[src/rtl/majority_voter_seq_if.sv]
// Sample/vote bundle for majority_voter_seq: replica words in, voted word and fault status out.
// Master drives samples and fault clearing; slave (the voter) returns registered results.
interface majority_voter_seq_if #(
  parameter int N     = 3,
  parameter int WIDTH = 1
);
  logic               in_valid;
  logic [N*WIDTH-1:0] y_in;
  logic               clr_faults;
  logic [WIDTH-1:0]   y;
  logic               y_valid;
  logic [N-1:0]       mismatch;
  logic [N-1:0]       excluded;
  logic               no_majority;

  modport master (
    output in_valid, y_in, clr_faults,
    input  y, y_valid, mismatch, excluded, no_majority
  );

  modport slave (
    input  in_valid, y_in, clr_faults,
    output y, y_valid, mismatch, excluded, no_majority
  );
endinterface

[src/rtl/majority_voter_seq.sv]
// N-channel bitwise majority voter with per-channel fault counting and automatic exclusion.
// 1-cycle sample-to-output latency; no backpressure, every in_valid cycle is accepted.
module majority_voter_seq #(
  parameter int N           = 3,
  parameter int WIDTH       = 1,
  parameter int FAULT_LIMIT = 4,
  parameter int CNT_W       = 3
) (
  input logic               clk,
  input logic               rst_n,
  majority_voter_seq_if.slave bus
);

  localparam logic [CNT_W-1:0] CNT_MAX = '1;
  localparam logic [CNT_W-1:0] LIMIT   = CNT_W'(FAULT_LIMIT);

  logic [WIDTH-1:0] y_q;
  logic [WIDTH-1:0] vote;
  logic             yv_q;
  logic             nm_q;
  logic             tie_any;
  logic [N-1:0]     mm_q;
  logic [N-1:0]     mm_d;
  logic [N-1:0]     excl_q;
  logic [N-1:0]     excl_d;
  logic [N-1:0]     hit;
  logic [CNT_W-1:0] cnt_q [N];
  logic [CNT_W-1:0] cnt_d [N];
  int               act_cnt;

  // Per-bit vote over active channels; a tied bit keeps the last registered value.
  always_comb begin
    int ones;
    act_cnt = 0;
    for (int k = 0; k < N; k++) begin
      if (!excl_q[k]) act_cnt++;
    end
    vote    = y_q;
    tie_any = 1'b0;
    for (int b = 0; b < WIDTH; b++) begin
      ones = 0;
      for (int k = 0; k < N; k++) begin
        if (!excl_q[k] && bus.y_in[k*WIDTH+b]) ones++;
      end
      if (2*ones > act_cnt)      vote[b] = 1'b1;
      else if (2*ones < act_cnt) vote[b] = 1'b0;
      else                       tie_any = 1'b1;
    end
  end

  always_comb begin
    int remain;
    mm_d = '0;
    hit  = '0;
    for (int k = 0; k < N; k++) begin
      cnt_d[k] = cnt_q[k];
      if (!excl_q[k]) begin
        mm_d[k] = (bus.y_in[k*WIDTH +: WIDTH] != vote);
        if (mm_d[k]) begin
          if (cnt_q[k] != CNT_MAX) cnt_d[k] = cnt_q[k] + 1'b1;
          hit[k] = (cnt_d[k] >= LIMIT);
        end else begin
          cnt_d[k] = '0;
        end
      end
    end
    // Lowest index wins; never let the active set fall below two voters.
    excl_d = excl_q;
    remain = act_cnt;
    for (int k = 0; k < N; k++) begin
      if (hit[k] && remain > 2) begin
        excl_d[k] = 1'b1;
        remain--;
      end
    end
  end

  always_ff @(posedge clk or negedge rst_n) begin
    if (!rst_n) begin
      y_q    <= '0;
      yv_q   <= 1'b0;
      nm_q   <= 1'b0;
      mm_q   <= '0;
      excl_q <= '0;
      for (int k = 0; k < N; k++) cnt_q[k] <= '0;
    end else begin
      yv_q <= bus.in_valid;
      if (bus.in_valid) begin
        y_q  <= vote;
        mm_q <= mm_d;
        nm_q <= tie_any;
      end
      // Clearing outranks fault tracking, but the coincident sample is still voted above.
      if (bus.clr_faults) begin
        excl_q <= '0;
        for (int k = 0; k < N; k++) cnt_q[k] <= '0;
      end else if (bus.in_valid) begin
        excl_q <= excl_d;
        for (int k = 0; k < N; k++) cnt_q[k] <= cnt_d[k];
      end
    end
  end

  assign bus.y           = y_q;
  assign bus.y_valid     = yv_q;
  assign bus.mismatch    = mm_q;
  assign bus.excluded    = excl_q;
  assign bus.no_majority = nm_q;

endmodule

[src/flat_wrapper.sv]
// flat-port wrapper written by rule: the top's interface ports become plain ports
module majority_voter_seq_flat 
#(
  parameter int N           = 3,
  parameter int WIDTH       = 1,
  parameter int FAULT_LIMIT = 4,
  parameter int CNT_W       = 3
)
  (clk, rst_n, bus_in_valid, bus_y_in, bus_clr_faults, bus_y, bus_y_valid, bus_mismatch, bus_excluded, bus_no_majority);
  majority_voter_seq_if #(.N(N), .WIDTH(WIDTH)) bus_i ();
  input logic clk;
  input logic rst_n;
  input wire logic [$bits(bus_i.in_valid)-1:0] bus_in_valid;
  input wire logic [$bits(bus_i.y_in)-1:0] bus_y_in;
  input wire logic [$bits(bus_i.clr_faults)-1:0] bus_clr_faults;
  output wire logic [$bits(bus_i.y)-1:0] bus_y;
  output wire logic [$bits(bus_i.y_valid)-1:0] bus_y_valid;
  output wire logic [$bits(bus_i.mismatch)-1:0] bus_mismatch;
  output wire logic [$bits(bus_i.excluded)-1:0] bus_excluded;
  output wire logic [$bits(bus_i.no_majority)-1:0] bus_no_majority;
  assign bus_i.in_valid = bus_in_valid;
  assign bus_i.y_in = bus_y_in;
  assign bus_i.clr_faults = bus_clr_faults;
  assign bus_y = bus_i.y;
  assign bus_y_valid = bus_i.y_valid;
  assign bus_mismatch = bus_i.mismatch;
  assign bus_excluded = bus_i.excluded;
  assign bus_no_majority = bus_i.no_majority;
  majority_voter_seq #(.N(N), .WIDTH(WIDTH), .FAULT_LIMIT(FAULT_LIMIT), .CNT_W(CNT_W)) u_core (.clk(clk), .rst_n(rst_n), .bus(bus_i));
endmodule
[config.mk]
export PLATFORM = ihp-sg13g2
export DESIGN_NAME = majority_voter_seq_flat
export DESIGN_NICKNAME = d
export VERILOG_FILES = /design/src/rtl/majority_voter_seq_if.sv /design/src/rtl/majority_voter_seq.sv /design/src/flat_wrapper.sv
export SDC_FILE = /design/constraint.sdc
export NUM_CORES = 1
export LEC_CHECK = 0
export ABC_AREA = 1
export BUFFER_PORTS_ARGS = -buffer_cell sg13g2_buf_2
export CORE_AREA = 22 22 85 88
export CTS_CLUSTER_SIZE = 7
export DETAILED_ROUTE_END_ITERATION = 10
export DIE_AREA = 0 0 107 110
export GPL_ROUTABILITY_DRIVEN = 1
export PLACE_DENSITY = 0.8
export SYNTH_ARGS = -nofsm -noshare
export SYNTH_HDL_FRONTEND = slang
export SYNTH_SLANG_ARGS = --single-unit
[constraint.sdc]
create_clock -name clk -period 1.4 [get_ports clk]
set_clock_uncertainty 0.15 [all_clocks]
set_input_delay 0.07 -clock clk [delete_from_list [all_inputs] [get_ports clk]]
set_output_delay 0.07 -clock clk [all_outputs]
set_load 0.05 [all_outputs]
==> results of run 1 <==
[critical path, stage by stage]
cell and delay, ns:
dlygate4sd3_1 0.36, buf_2 0.10, nand2_2 0.05, nand3_1 0.11, nand3_1 0.08, nand3_1 0.18, nand2_2 0.14, buf_1 0.10
nand2_1 0.08, nand3_1 0.06, a21oi_1 0.06
[per-stage QoR]
step	setup WS, ns	TNS (ns)	cell area (sq um)
after global placement	0.100	0	2150
final	-0.0739	-0.300	2400
after global routing	-0.159	-1.66	2400
after CTS	0.0233	0	2290
after floorplan	0.0723	0	2010
after detailed placement	0.0490	0	2150
[power by group through the flow]
stage	logic (mW)	registers, mW	clock network [mW]
final	0.156	0.728	0.197
after global routing	0.169	0.727	0.230
after CTS	0.145	0.728	0.205
after detailed placement	0.136	0.740	0
after global placement	0.133	0.739	0
after floorplan	0.0667	0.764	0
[cells in the final DEF, fill, tap and decap left out, types with 3 or more instances in the layout]
cell type / synthesis / final
inv_4: 4 / 4
nor3_1: 3 / 3
nand2_1: 32 / 30
buf_1: 1 / 14
o21ai_1: 4 / 4
nand3_1: 22 / 22
dlygate4sd3_1: 0 / 6
buf_2: 0 / 23
nand2_2: 13 / 15
inv_1: 12 / 14
a21oi_1: 12 / 11
dfrbpq_1: 18 / 16
nor2_2: 3 / 3
nor2_1: 9 / 9
[cell families after synthesis]
logic type,synth area share (%)
muxes,0.905
xor gates and xnor gates,0.724
DFF,44.0
and+or+nand+nor,37.2
buffers and inverters,7.96
AOI/OAI and AO/OA,9.23
[registers in the layout (all words and copies together), names as in the netlist]
| name | cells |
|---|---|
| u_core.bus.mismatch | 3 |
| u_core.bus.y | 1 |
| u_core.cnt_q | 9 |
| u_core.bus.no_majority | 1 |
| u_core.bus.excluded | 3 |
| u_core.bus.y_valid | 1 |
[what timing repair did]
item                                    in CTS  in global routing
hold buffers                                 5                  1
hold endpoints to repair                    12                  1
setup buffers                                0                 11
endpoints found under the setup margin       0                 15
gates resized for setup                      0                  4
[per-layer routing]
metal / wire length (um) / vias up / track usage [%]
Metal3: 1650 / 35 / 6.91
Metal5: 0 / - / 0
Metal4: 168 / 0 / 0
Metal1: - / 563 / -
Metal2: 2130 / 492 / 11.4
[layout make-up]
type | count | share of cell area [%]
multi-input combinational | 107 | 40.6
sequential | 18 | 36.8
timing repair buffer | 37 | 14.8
inverter | 18 | 5.13
clock buffer | 6 | 2.19
clock inverter | 2 | 0.453
[worst max path at each step]
stage,start,end,cells past startpoint
floorplan,u_core.bus.excluded[2],u_core.cnt_q[3],11
detailed placement,u_core.bus.excluded[1],u_core.cnt_q[4],10
finish,bus_y_in[2],u_core.bus.excluded[0],11
CTS,u_core.bus.excluded[1],u_core.cnt_q[4],10
global placement,u_core.bus.excluded[1],u_core.cnt_q[5],9
global route,u_core.bus.excluded[0],u_core.bus.excluded[0],11
==> qor.yml, run 1 <==
yosys_warnings: 1
place_inst: 163
grt_pass1_wl_mm: 5.75
drv_fanout: 0
crit_path_max_fanout: 7
syn_avg_cell_area_sq_um: 13.7
whs_endpoint: "u_core.bus.mismatch[0]"
synth_top_area_share_pct: 44.0
rows: 17
stdcell_count: 188
synth_common_cells: "nand2_1 (32), nand3_1 (22), dfrbpq_1 (18)"
grt_pass1_vias: 947
grt_setup_unrepaired: "yes"
via_per_inst: 5.80
worst_hold_slack_ns: 0.0669
status: "finished, violations left"
drcViolationCount: 0
cts_tree: "done"
ant_nets: 0
clock_latency_ns: 0.19
nNetsFinal: 194
tightest_slew_ns: 0.255
core_area_sq_um: 4040
holdPathStages: 5
switching_share_pct: 20.7
drive_gt1_share_pct: 28.2
regArea_sq_um: 885
clk_pin_slew_worst_paths_ns: 0.06
syn_inst: 146
clock-root-buffer: "buf_2"
finalWeightedCongestion: 0.473
p_per_area_nw_per_um2: 450
rr_endpoint: "u_core.bus.excluded[0]"
dieArea_sq_um: 11800
rr_worst_depth: 9
violations: "negative setup slack"
diodes: 0
antenna_found_initial: 0
clkPwrFrac_pct: 18.2
leakage_nw: 111
synth_cell_types: 20
numCtsBuffers: 5
start_kind: "input port"
wl_per_cell_um: 21.0
setup_slack_ns: -0.0739
synth-seq-area-share_pct: 44.0
power_frac_comb_pct: 14.4
grt_overflow_total: 0
yosys_most_used_dff: "dfrbpq_1"
die_w_um: 107
rrSetupSlack_ns: -0.05
slew_headroom_pct: 89.8
intPower_uw: 858
maxCapViolations: 0
tap_cells: 0
die_y_um: 110
track_usage_pct: 4.46
fillCellCount: 239
grt_max_degree: 9
start_util_pct: 49.6
cts.sinks: 18
drtIter0Drc: 82
portBuffers: 15
p_sw_uw: 223
setup.worst_path.class: "input port to flip-flop"
r2r-start: "u_core.bus.excluded[1]"
routed_wl_mm: 3.95
hold_path_class: "input port to flip-flop"
synth_top_area_cell: "dfrbpq_1"
worstPathRequired_ns: 1.32
cts_max_level: 2
dp_hpwl_mm: 2.78
cts.path.max_buffers: 2
final_max_slew_viol_count: 0
final_core_util_pct: 59.5
power_mw: 1.08
num_vias: 1090
end_kind: "flip-flop"
hold_viol: 0
fmax_ghz: 0.678
yosysMostFrequentCell: "nand2_1"
worst_hold_startpoint: "bus_y_in[0]"
crit_arrival_ns: 1.39
dr.pass1.iters: 4
syn_area_sq_um: 2000
post-route-period-util_pct: 105
ys_ff_latch: 18
p_seq_share_pct: 67.4
vdd_drop_max_v: 0.00360
pin_count: 16
ys_top_cells_by_area: "dfrbpq_1 (44%), nand2_1 (12%), nand3_1 (10%), nand2_2 (7.1%), a21oi_1 (5.4%)"
syn-num-nets: 153
finalCriticalPeriod_ns: 1.47
setup_viol: 13
area_growth_pct: 19.9
multi_input_area_sq_um: 976
(Power assumes the default switching activity.)
==> run 2, diff against run 1 <==
==> constraint.sdc (replaced) <==
create_clock -name clk -period 1.6 [get_ports clk]
set_clock_uncertainty 0.15 [all_clocks]
set_input_delay 0.08 -clock clk [delete_from_list [all_inputs] [get_ports clk]]
set_output_delay 0.08 -clock clk [all_outputs]
set_load 0.05 [all_outputs]
==> run 2 against run 1 <==
Net effect: the flow now finishes without violations; via count decreased by 6.7%; sequential share of layout area rose by 2.1 points; hold slack worse by 0.059 ns; critical path depth decreased by 1; total power down 14%; final cell count down 7.4%; non-clock buffer count shrank 13; critical endpoint is now u_core.cnt_q[6].
==> qor.yml, run 2 (synthesized netlist as in run 1, its figures left out) <==
ant_nets: 0  # unchanged
place_area_sq_um: 2140  # -0.25%
rows: 17  # unchanged
worst_hold_startpoint: "bus_y_in[0]"
antenna_found_initial: 0  # unchanged
slew_headroom_pct: 90.9  # +1.0 points
start_util_pct: 49.6  # unchanged
hold_path_class: "input port to flip-flop"
cts_tree: "done"
power_frac_comb_pct: 13.5  # -0.9 points
rr_worst_depth: 10  # +1
rr_endpoint: "u_core.cnt_q[6]"
p_per_area_nw_per_um2: 409  # -9.1%
grt_max_degree: 9  # unchanged
diodes: 0  # unchanged
cp.depth: 10  # -1
p_seq_share_pct: 68.9  # +1.5 points
place_inst: 163  # unchanged
crit_path_max_fanout: 6  # -1
switching_share_pct: 20.3  # -0.38 points
portBuffers: 15  # unchanged
cts.path.max_buffers: 2  # unchanged
p_sw_uw: 188  # -16%
core_area_sq_um: 4040  # unchanged
die_y_um: 110  # unchanged
status: "finished, final reports clean"
postCtsSetupRepairBufs: 0  # unchanged
routed_wl_mm: 3.51  # -11%
nNetsFinal: 181  # -6.7%
critPathTopFamily: "simple AND/OR/NAND/NOR gates"
final_core_util_pct: 56.0  # -3.5 points
path_buf_inv: 2  # -1
cts.sinks: 18  # unchanged
via_per_inst: 5.84  # +0.81%
cts_max_level: 2  # unchanged
layout_common_cells: "nand2_1 (32), nand3_1 (22), buf_2 (20)"
drcViolationCount: 0  # unchanged
cp-startpoint: "u_core.bus.excluded[1]"
postLayoutCellArea_sq_um: 2260  # -5.9%
grt_overflow_total: 0  # unchanged
crit_path_cell_trace: "nand2_1 > a21oi_1 > inv_1 > nand3_1 > nand3_1 > buf_1 > nand3_1 > nand2_2 > nand3_1 > nand2_1"
intPower_uw: 737  # -14%
leakage_nw: 121  # +9.3%
grt_pass1_vias: 1005  # +6.1%
dr.pass1.iters: 4  # unchanged
finalSetupTns_ns: 0  # +0.300 ns
stdcell_count: 174  # -7.4%
grt_setup_unrepaired: "no"
start_kind: "flip-flop"
top_register: "u_core.cnt_q"
wl_per_cell_um: 20.2  # -4.0%
dp_hpwl_mm: 2.79  # +0.35%
finalCriticalPeriod_ns: 1.46
tap_cells: 0  # unchanged
crit_path_end: "u_core.cnt_q[6]"
drive_gt1_share_pct: 25.9  # -2.3 points
grt_pass1_wl_mm: 5.95  # +3.4%
largest_reg_flops: 9  # unchanged
setup_viol: 0  # -13
max_stage_delay_ns: 0.27  # -0.09 ns
die_w_um: 107  # unchanged
maxCapViolations: 0  # unchanged
area_growth_pct: 12.9
numCtsBuffers: 5  # unchanged
setup.worst_path.class: "flip-flop to flip-flop"
clock-root-buffer: "buf_2"
clkPwrFrac_pct: 17.6  # -0.6 points
critPathSlowestCell: "dfrbpq_1"
end_kind: "flip-flop"
drv_fanout: 0  # unchanged
worst_hold_slack_ns: 0.00840  # -0.0585 ns
drtIter0Drc: 87  # +6.1%
clk_pin_slew_worst_paths_ns: 0.06  # about the same
vdd_drop_max_v: 0.00503  # +39%
final_max_slew_viol_count: 0  # unchanged
dieArea_sq_um: 11800  # unchanged
num_vias: 1017  # -6.7%
fmax_ghz: 0.683
crit_arrival_ns: 1.39  # about the same
layout_commonest_cell: "nand2_1"
worstPathRequired_ns: 1.53  # +0.21 ns
hold_viol: 0  # unchanged
tightest_slew_ns: 0.229  # -0.0254 ns
finalWeightedCongestion: 0.474  # +0.23%
clock_latency_ns: 0.19  # about the same
post-route-period-util_pct: 91.5
rrSetupSlack_ns: 0.14  # +0.19 ns
r2r-start: "u_core.bus.excluded[1]"
track_usage_pct: 4.65  # +0.19 points
path_common_cell: "nand3_1"
pin_count: 16  # unchanged
==> run 2: cell types whose count changed in the layout (fill, tap and decap cells not counted), sizes merged <==
| cell | before | now |
|---|---|---|
| buf | 37 | 25 |
| dlygate4sd3 | 6 | 4 |
==> run 2: through the flow <==
step,setup slack [ns],power [mW]
floorplan,0.186,0.727
global placement,0.282,0.762
detailed placement,0.177,0.766
CTS,0.152,0.933
global route,0.0257,0.965
finish,0.136,0.925
==> run 2: layer usage <==
| metal | global-route usage [%] | vias to the layer above | wire [um] |
|---|---|---|---|
| Metal1 | - | 542 | - |
| Metal2 | 12.8 | 427 | 1900 |
| Metal3 | 6.50 | 48 | 1410 |
| Metal4 | 0 | 0 | 205 |
| Metal5 | 0 | - | 0 |
==> run 2: final cells by class <==
cell class              count  area (sq um)
repair buffers             24           238
clock buffers               5          45.4
fillers                   242          1780
clock inverters             2          10.9
multi-input cells         107           963
flip-flops and latches     18           882
inverters                  18           123
==> run 2: worst min path at each step <==
stage	endpoint	slack [ns]	cells past startpoint
floorplan	u_core.bus.y_valid	-0.04	0
global placement	u_core.bus.excluded[1]	0.07	2
detailed placement	u_core.bus.excluded[1]	0.08	2
CTS	u_core.bus.excluded[0]	0.004	4
global route	u_core.bus.excluded[0]	0.02	4
finish	u_core.bus.excluded[0]	0.008	4
==> run 2: worst reg2reg max path, stage delays in order, from the launching register on <==
cell      delay [ns]
dfrbpq_1        0.27
nand2_1         0.12
a21oi_1         0.15
inv_1           0.06
nand3_1         0.07
nand3_1         0.12
buf_1           0.15
nand3_1         0.06
nand2_2         0.09
nand3_1         0.05
nand2_1         0.06
==> run 2: power groups by stage <==
stage          Combinational [mW]  Sequential [mW]  Clock [mW]
2_1_floorplan              0.0584            0.669           0
3_3_place_gp                0.116            0.646           0
3_5_place_dp                0.120            0.646           0
4_1_cts                     0.126            0.637       0.171
5_1_grt                     0.139            0.637       0.189
6_report                    0.125            0.637       0.163
==> run 2: timing repair <==
item / CTS / global route
hold buffers: 4 / 0
endpoints found under the setup margin: 0 / 0
hold endpoints to repair: 13 / 0
resized for setup: 0 / 0
==> run 3, diff against run 2 <==
--- a/config.mk
+++ b/config.mk
@@ -7,10 +7,11 @@
 export LEC_CHECK = 0
 export ABC_AREA = 1
 export BUFFER_PORTS_ARGS = -buffer_cell sg13g2_buf_2
-export CORE_AREA = 22 22 85 88
+export CORE_AREA = 20 20 83 86
+export CTS_BUF_LIST = sg13g2_buf_2
 export CTS_CLUSTER_SIZE = 7
 export DETAILED_ROUTE_END_ITERATION = 10
-export DIE_AREA = 0 0 107 110
+export DIE_AREA = 0 0 103 106
 export GPL_ROUTABILITY_DRIVEN = 1
 export PLACE_DENSITY = 0.8
 export SYNTH_ARGS = -nofsm -noshare
==> run 3 against run 2 <==
Net effect: sequential cell count stayed put; first-iteration DRC count fell by 31%; critical path type is now input port to flip-flop; combinational power increased by 4%; via count is 0.59% higher; critical endpoint unchanged.
==> qor.yml, run 3 (synthesized netlist as in run 1, its figures left out) <==
end_kind: "flip-flop"
tap_cells: 0  # unchanged
grt_max_degree: 9  # unchanged
leakage_nw: 103  # -15%
grt_setup_unrepaired: "no"
diodes: 0  # unchanged
start_util_pct: 53.1  # +3.5 points
wl_per_cell_um: 20.6  # +1.9%
cts.sinks: 18  # unchanged
portBuffers: 15  # unchanged
finalSetupTns_ns: 0  # unchanged
core_area_sq_um: 3770  # -6.6%
post-route-period-util_pct: 90.3  # -1.1 points
finalCriticalPeriod_ns: 1.45  # -0.0182 ns
final_max_slew_viol_count: 0  # unchanged
slew_headroom_pct: 90.9  # about the same
drcViolationCount: 0  # unchanged
setup.worst_path.class: "input port to flip-flop"
grt_pass1_wl_mm: 6.03  # +1.3%
dr.pass1.iters: 4  # unchanged
power_frac_comb_pct: 13.9  # +0.4 points
worstPathRequired_ns: 1.54  # about the same
clkPwrFrac_pct: 18.1  # +0.5 points
routed_wl_mm: 3.64  # +3.7%
hold_path_class: "input port to flip-flop"
fillCellCount: 213  # -12%
die_y_um: 106  # -3.6%
p_sw_uw: 195  # +4.2%
switching_share_pct: 20.9  # +0.60 points
setup_viol: 0  # unchanged
finalWeightedCongestion: 0.494  # +4.3%
track_usage_pct: 5.17  # +0.53 points
dp_hpwl_mm: 2.81  # +0.59%
drv_fanout: 0  # unchanged
cts_tree: "done"
cts.path.max_buffers: 2  # unchanged
cts_max_level: 2  # unchanged
largest_reg_flops: 9  # unchanged
dieArea_sq_um: 10900  # -7.2%
maxCapViolations: 0  # unchanged
pin_count: 16  # unchanged
grt_pass1_vias: 994  # -1.1%
intPower_uw: 741  # +0.46%
crit_path_max_fanout: 7  # +1
p_per_area_nw_per_um2: 407  # -0.54%
top_register: "u_core.cnt_q"
clock_latency_ns: 0.20  # about the same
fmax_ghz: 0.692  # +1.3%
crit_arrival_ns: 1.38  # about the same
regArea_sq_um: 882  # unchanged
layout_common_cells: "nand2_1 (32), nand3_1 (22), buf_2 (21)"
multi_input_area_sq_um: 963  # unchanged
num_vias: 1023  # +0.59%
start_kind: "input port"
p_seq_share_pct: 68.1  # -0.8 points
status: "finished, final reports clean"
vdd_drop_max_v: 0.00390  # -22%
antenna_found_initial: 0  # unchanged
hold_viol: 0  # unchanged
layout_commonest_cell: "nand2_1"
drive_gt1_share_pct: 26.6  # +0.69 points
clock-root-buffer: "buf_2"
power_uw: 936  # +1.2%
nNetsFinal: 184  # +1.7%
area_growth_pct: 14.8
via_per_inst: 5.78  # -1.1%
tightest_slew_ns: 0.228  # -0.000834 ns
ant_nets: 0  # unchanged
grt_overflow_total: 0  # unchanged
clk_pin_slew_worst_paths_ns: 0.06  # about the same
rows: 16  # -1
place_ws_ns: 0.191  # +0.0144 ns
drtIter0Drc: 60  # -31%
setup_slack_ns: 0.155  # +0.0182 ns
numCtsBuffers: 5  # unchanged
die_w_um: 103  # -3.7%
## run 3: changes by cell type in the layout (fill, tap and decap cells not counted), sizes merged
| cell | delta |
|---|---|
| buf | +2 |
| dlygate4sd3 | +1 |
## run 3: routing by layer
layer / part of all wire (%) / vias to the layer above / wire (um) / track usage, %
Metal1: - / 545 / - / -
Metal2: 53 / 433 / 1930 / 14.6
Metal3: 40 / 45 / 1460 / 7.21
Metal4: 6.9 / 0 / 250 / 0
Metal5: 0 / - / 0 / 0
## run 3: final cells by class
type / instances / area share (%)
Inverter: 18 / 5.36
Multi-Input combinational cell: 107 / 41.8
Sequential cell: 18 / 38.3
Clock buffer: 5 / 1.97
Timing Repair Buffer: 27 / 12.1
Clock inverter: 2 / 0.473
## run 3: final timing paths
kind	startpoint	to	slack, ns	cells past startpoint
worst max-delay path	bus_y_in[1]	u_core.cnt_q[6]	0.15	15
worst min-delay path	bus_y_in[0]	u_core.bus.excluded[0]	0.01	4
worst max register to register	u_core.bus.excluded[1]	u_core.cnt_q[6]	0.19	11
worst min register to register	u_core.bus.no_majority	u_core.bus.no_majority	0.14	2
max in group asynchronous	rst_n	u_core.bus.excluded[2]	0.71	3
min in group asynchronous	rst_n	u_core.bus.excluded[0]	0.30	2
## run 3: worst max-delay path, stage by stage
cell,delay [ns]
dlygate4sd3_1,0.36
buf_2,0.10
inv_4,0.04
nor2_2,0.03
nand2_2,0.05
nand2_1,0.06
nand2_2,0.04
nand2_1,0.06
a21oi_2,0.17
nand2_2,0.08
buf_4,0.11
nand2_2,0.04
nand2_2,0.07
nand3_1,0.05
nand2_1,0.05
## run 3: power groups by stage
stage	sequential (mW)	combinational [mW]	clock (mW)
6_report	0.637	0.130	0.169
5_1_grt	0.638	0.142	0.190
4_1_cts	0.637	0.127	0.172
3_5_place_dp	0.647	0.119	0
3_3_place_gp	0.646	0.116	0
2_1_floorplan	0.669	0.0584	0
## run 3: metrics by stage
stage / instances / util [%] / hold WS (ns) / cell area (sq um)
3_5_place_dp: 163 / 56.7 / 0.0763 / 2140
3_3_place_gp: 163 / 56.7 / 0.0690 / 2140
5_1_grt: 177 / 61.0 / 0.0226 / 2300
6_report: 177 / 61.0 / 0.0139 / 2300
4_1_cts: 175 / 60.4 / 0.0160 / 2280
2_1_floorplan: 146 / - / -0.0378 / 2000
## run 3: what timing repair did
| action | in CTS | in global routing |
|---|---|---|
| setup buffers | 0 | 2 |
| hold buffers | 5 | 0 |
| endpoints found under the hold margin | 10 | 0 |
| gates resized for setup | 0 | 1 |
| endpoints found under the setup margin | 0 | 1 |
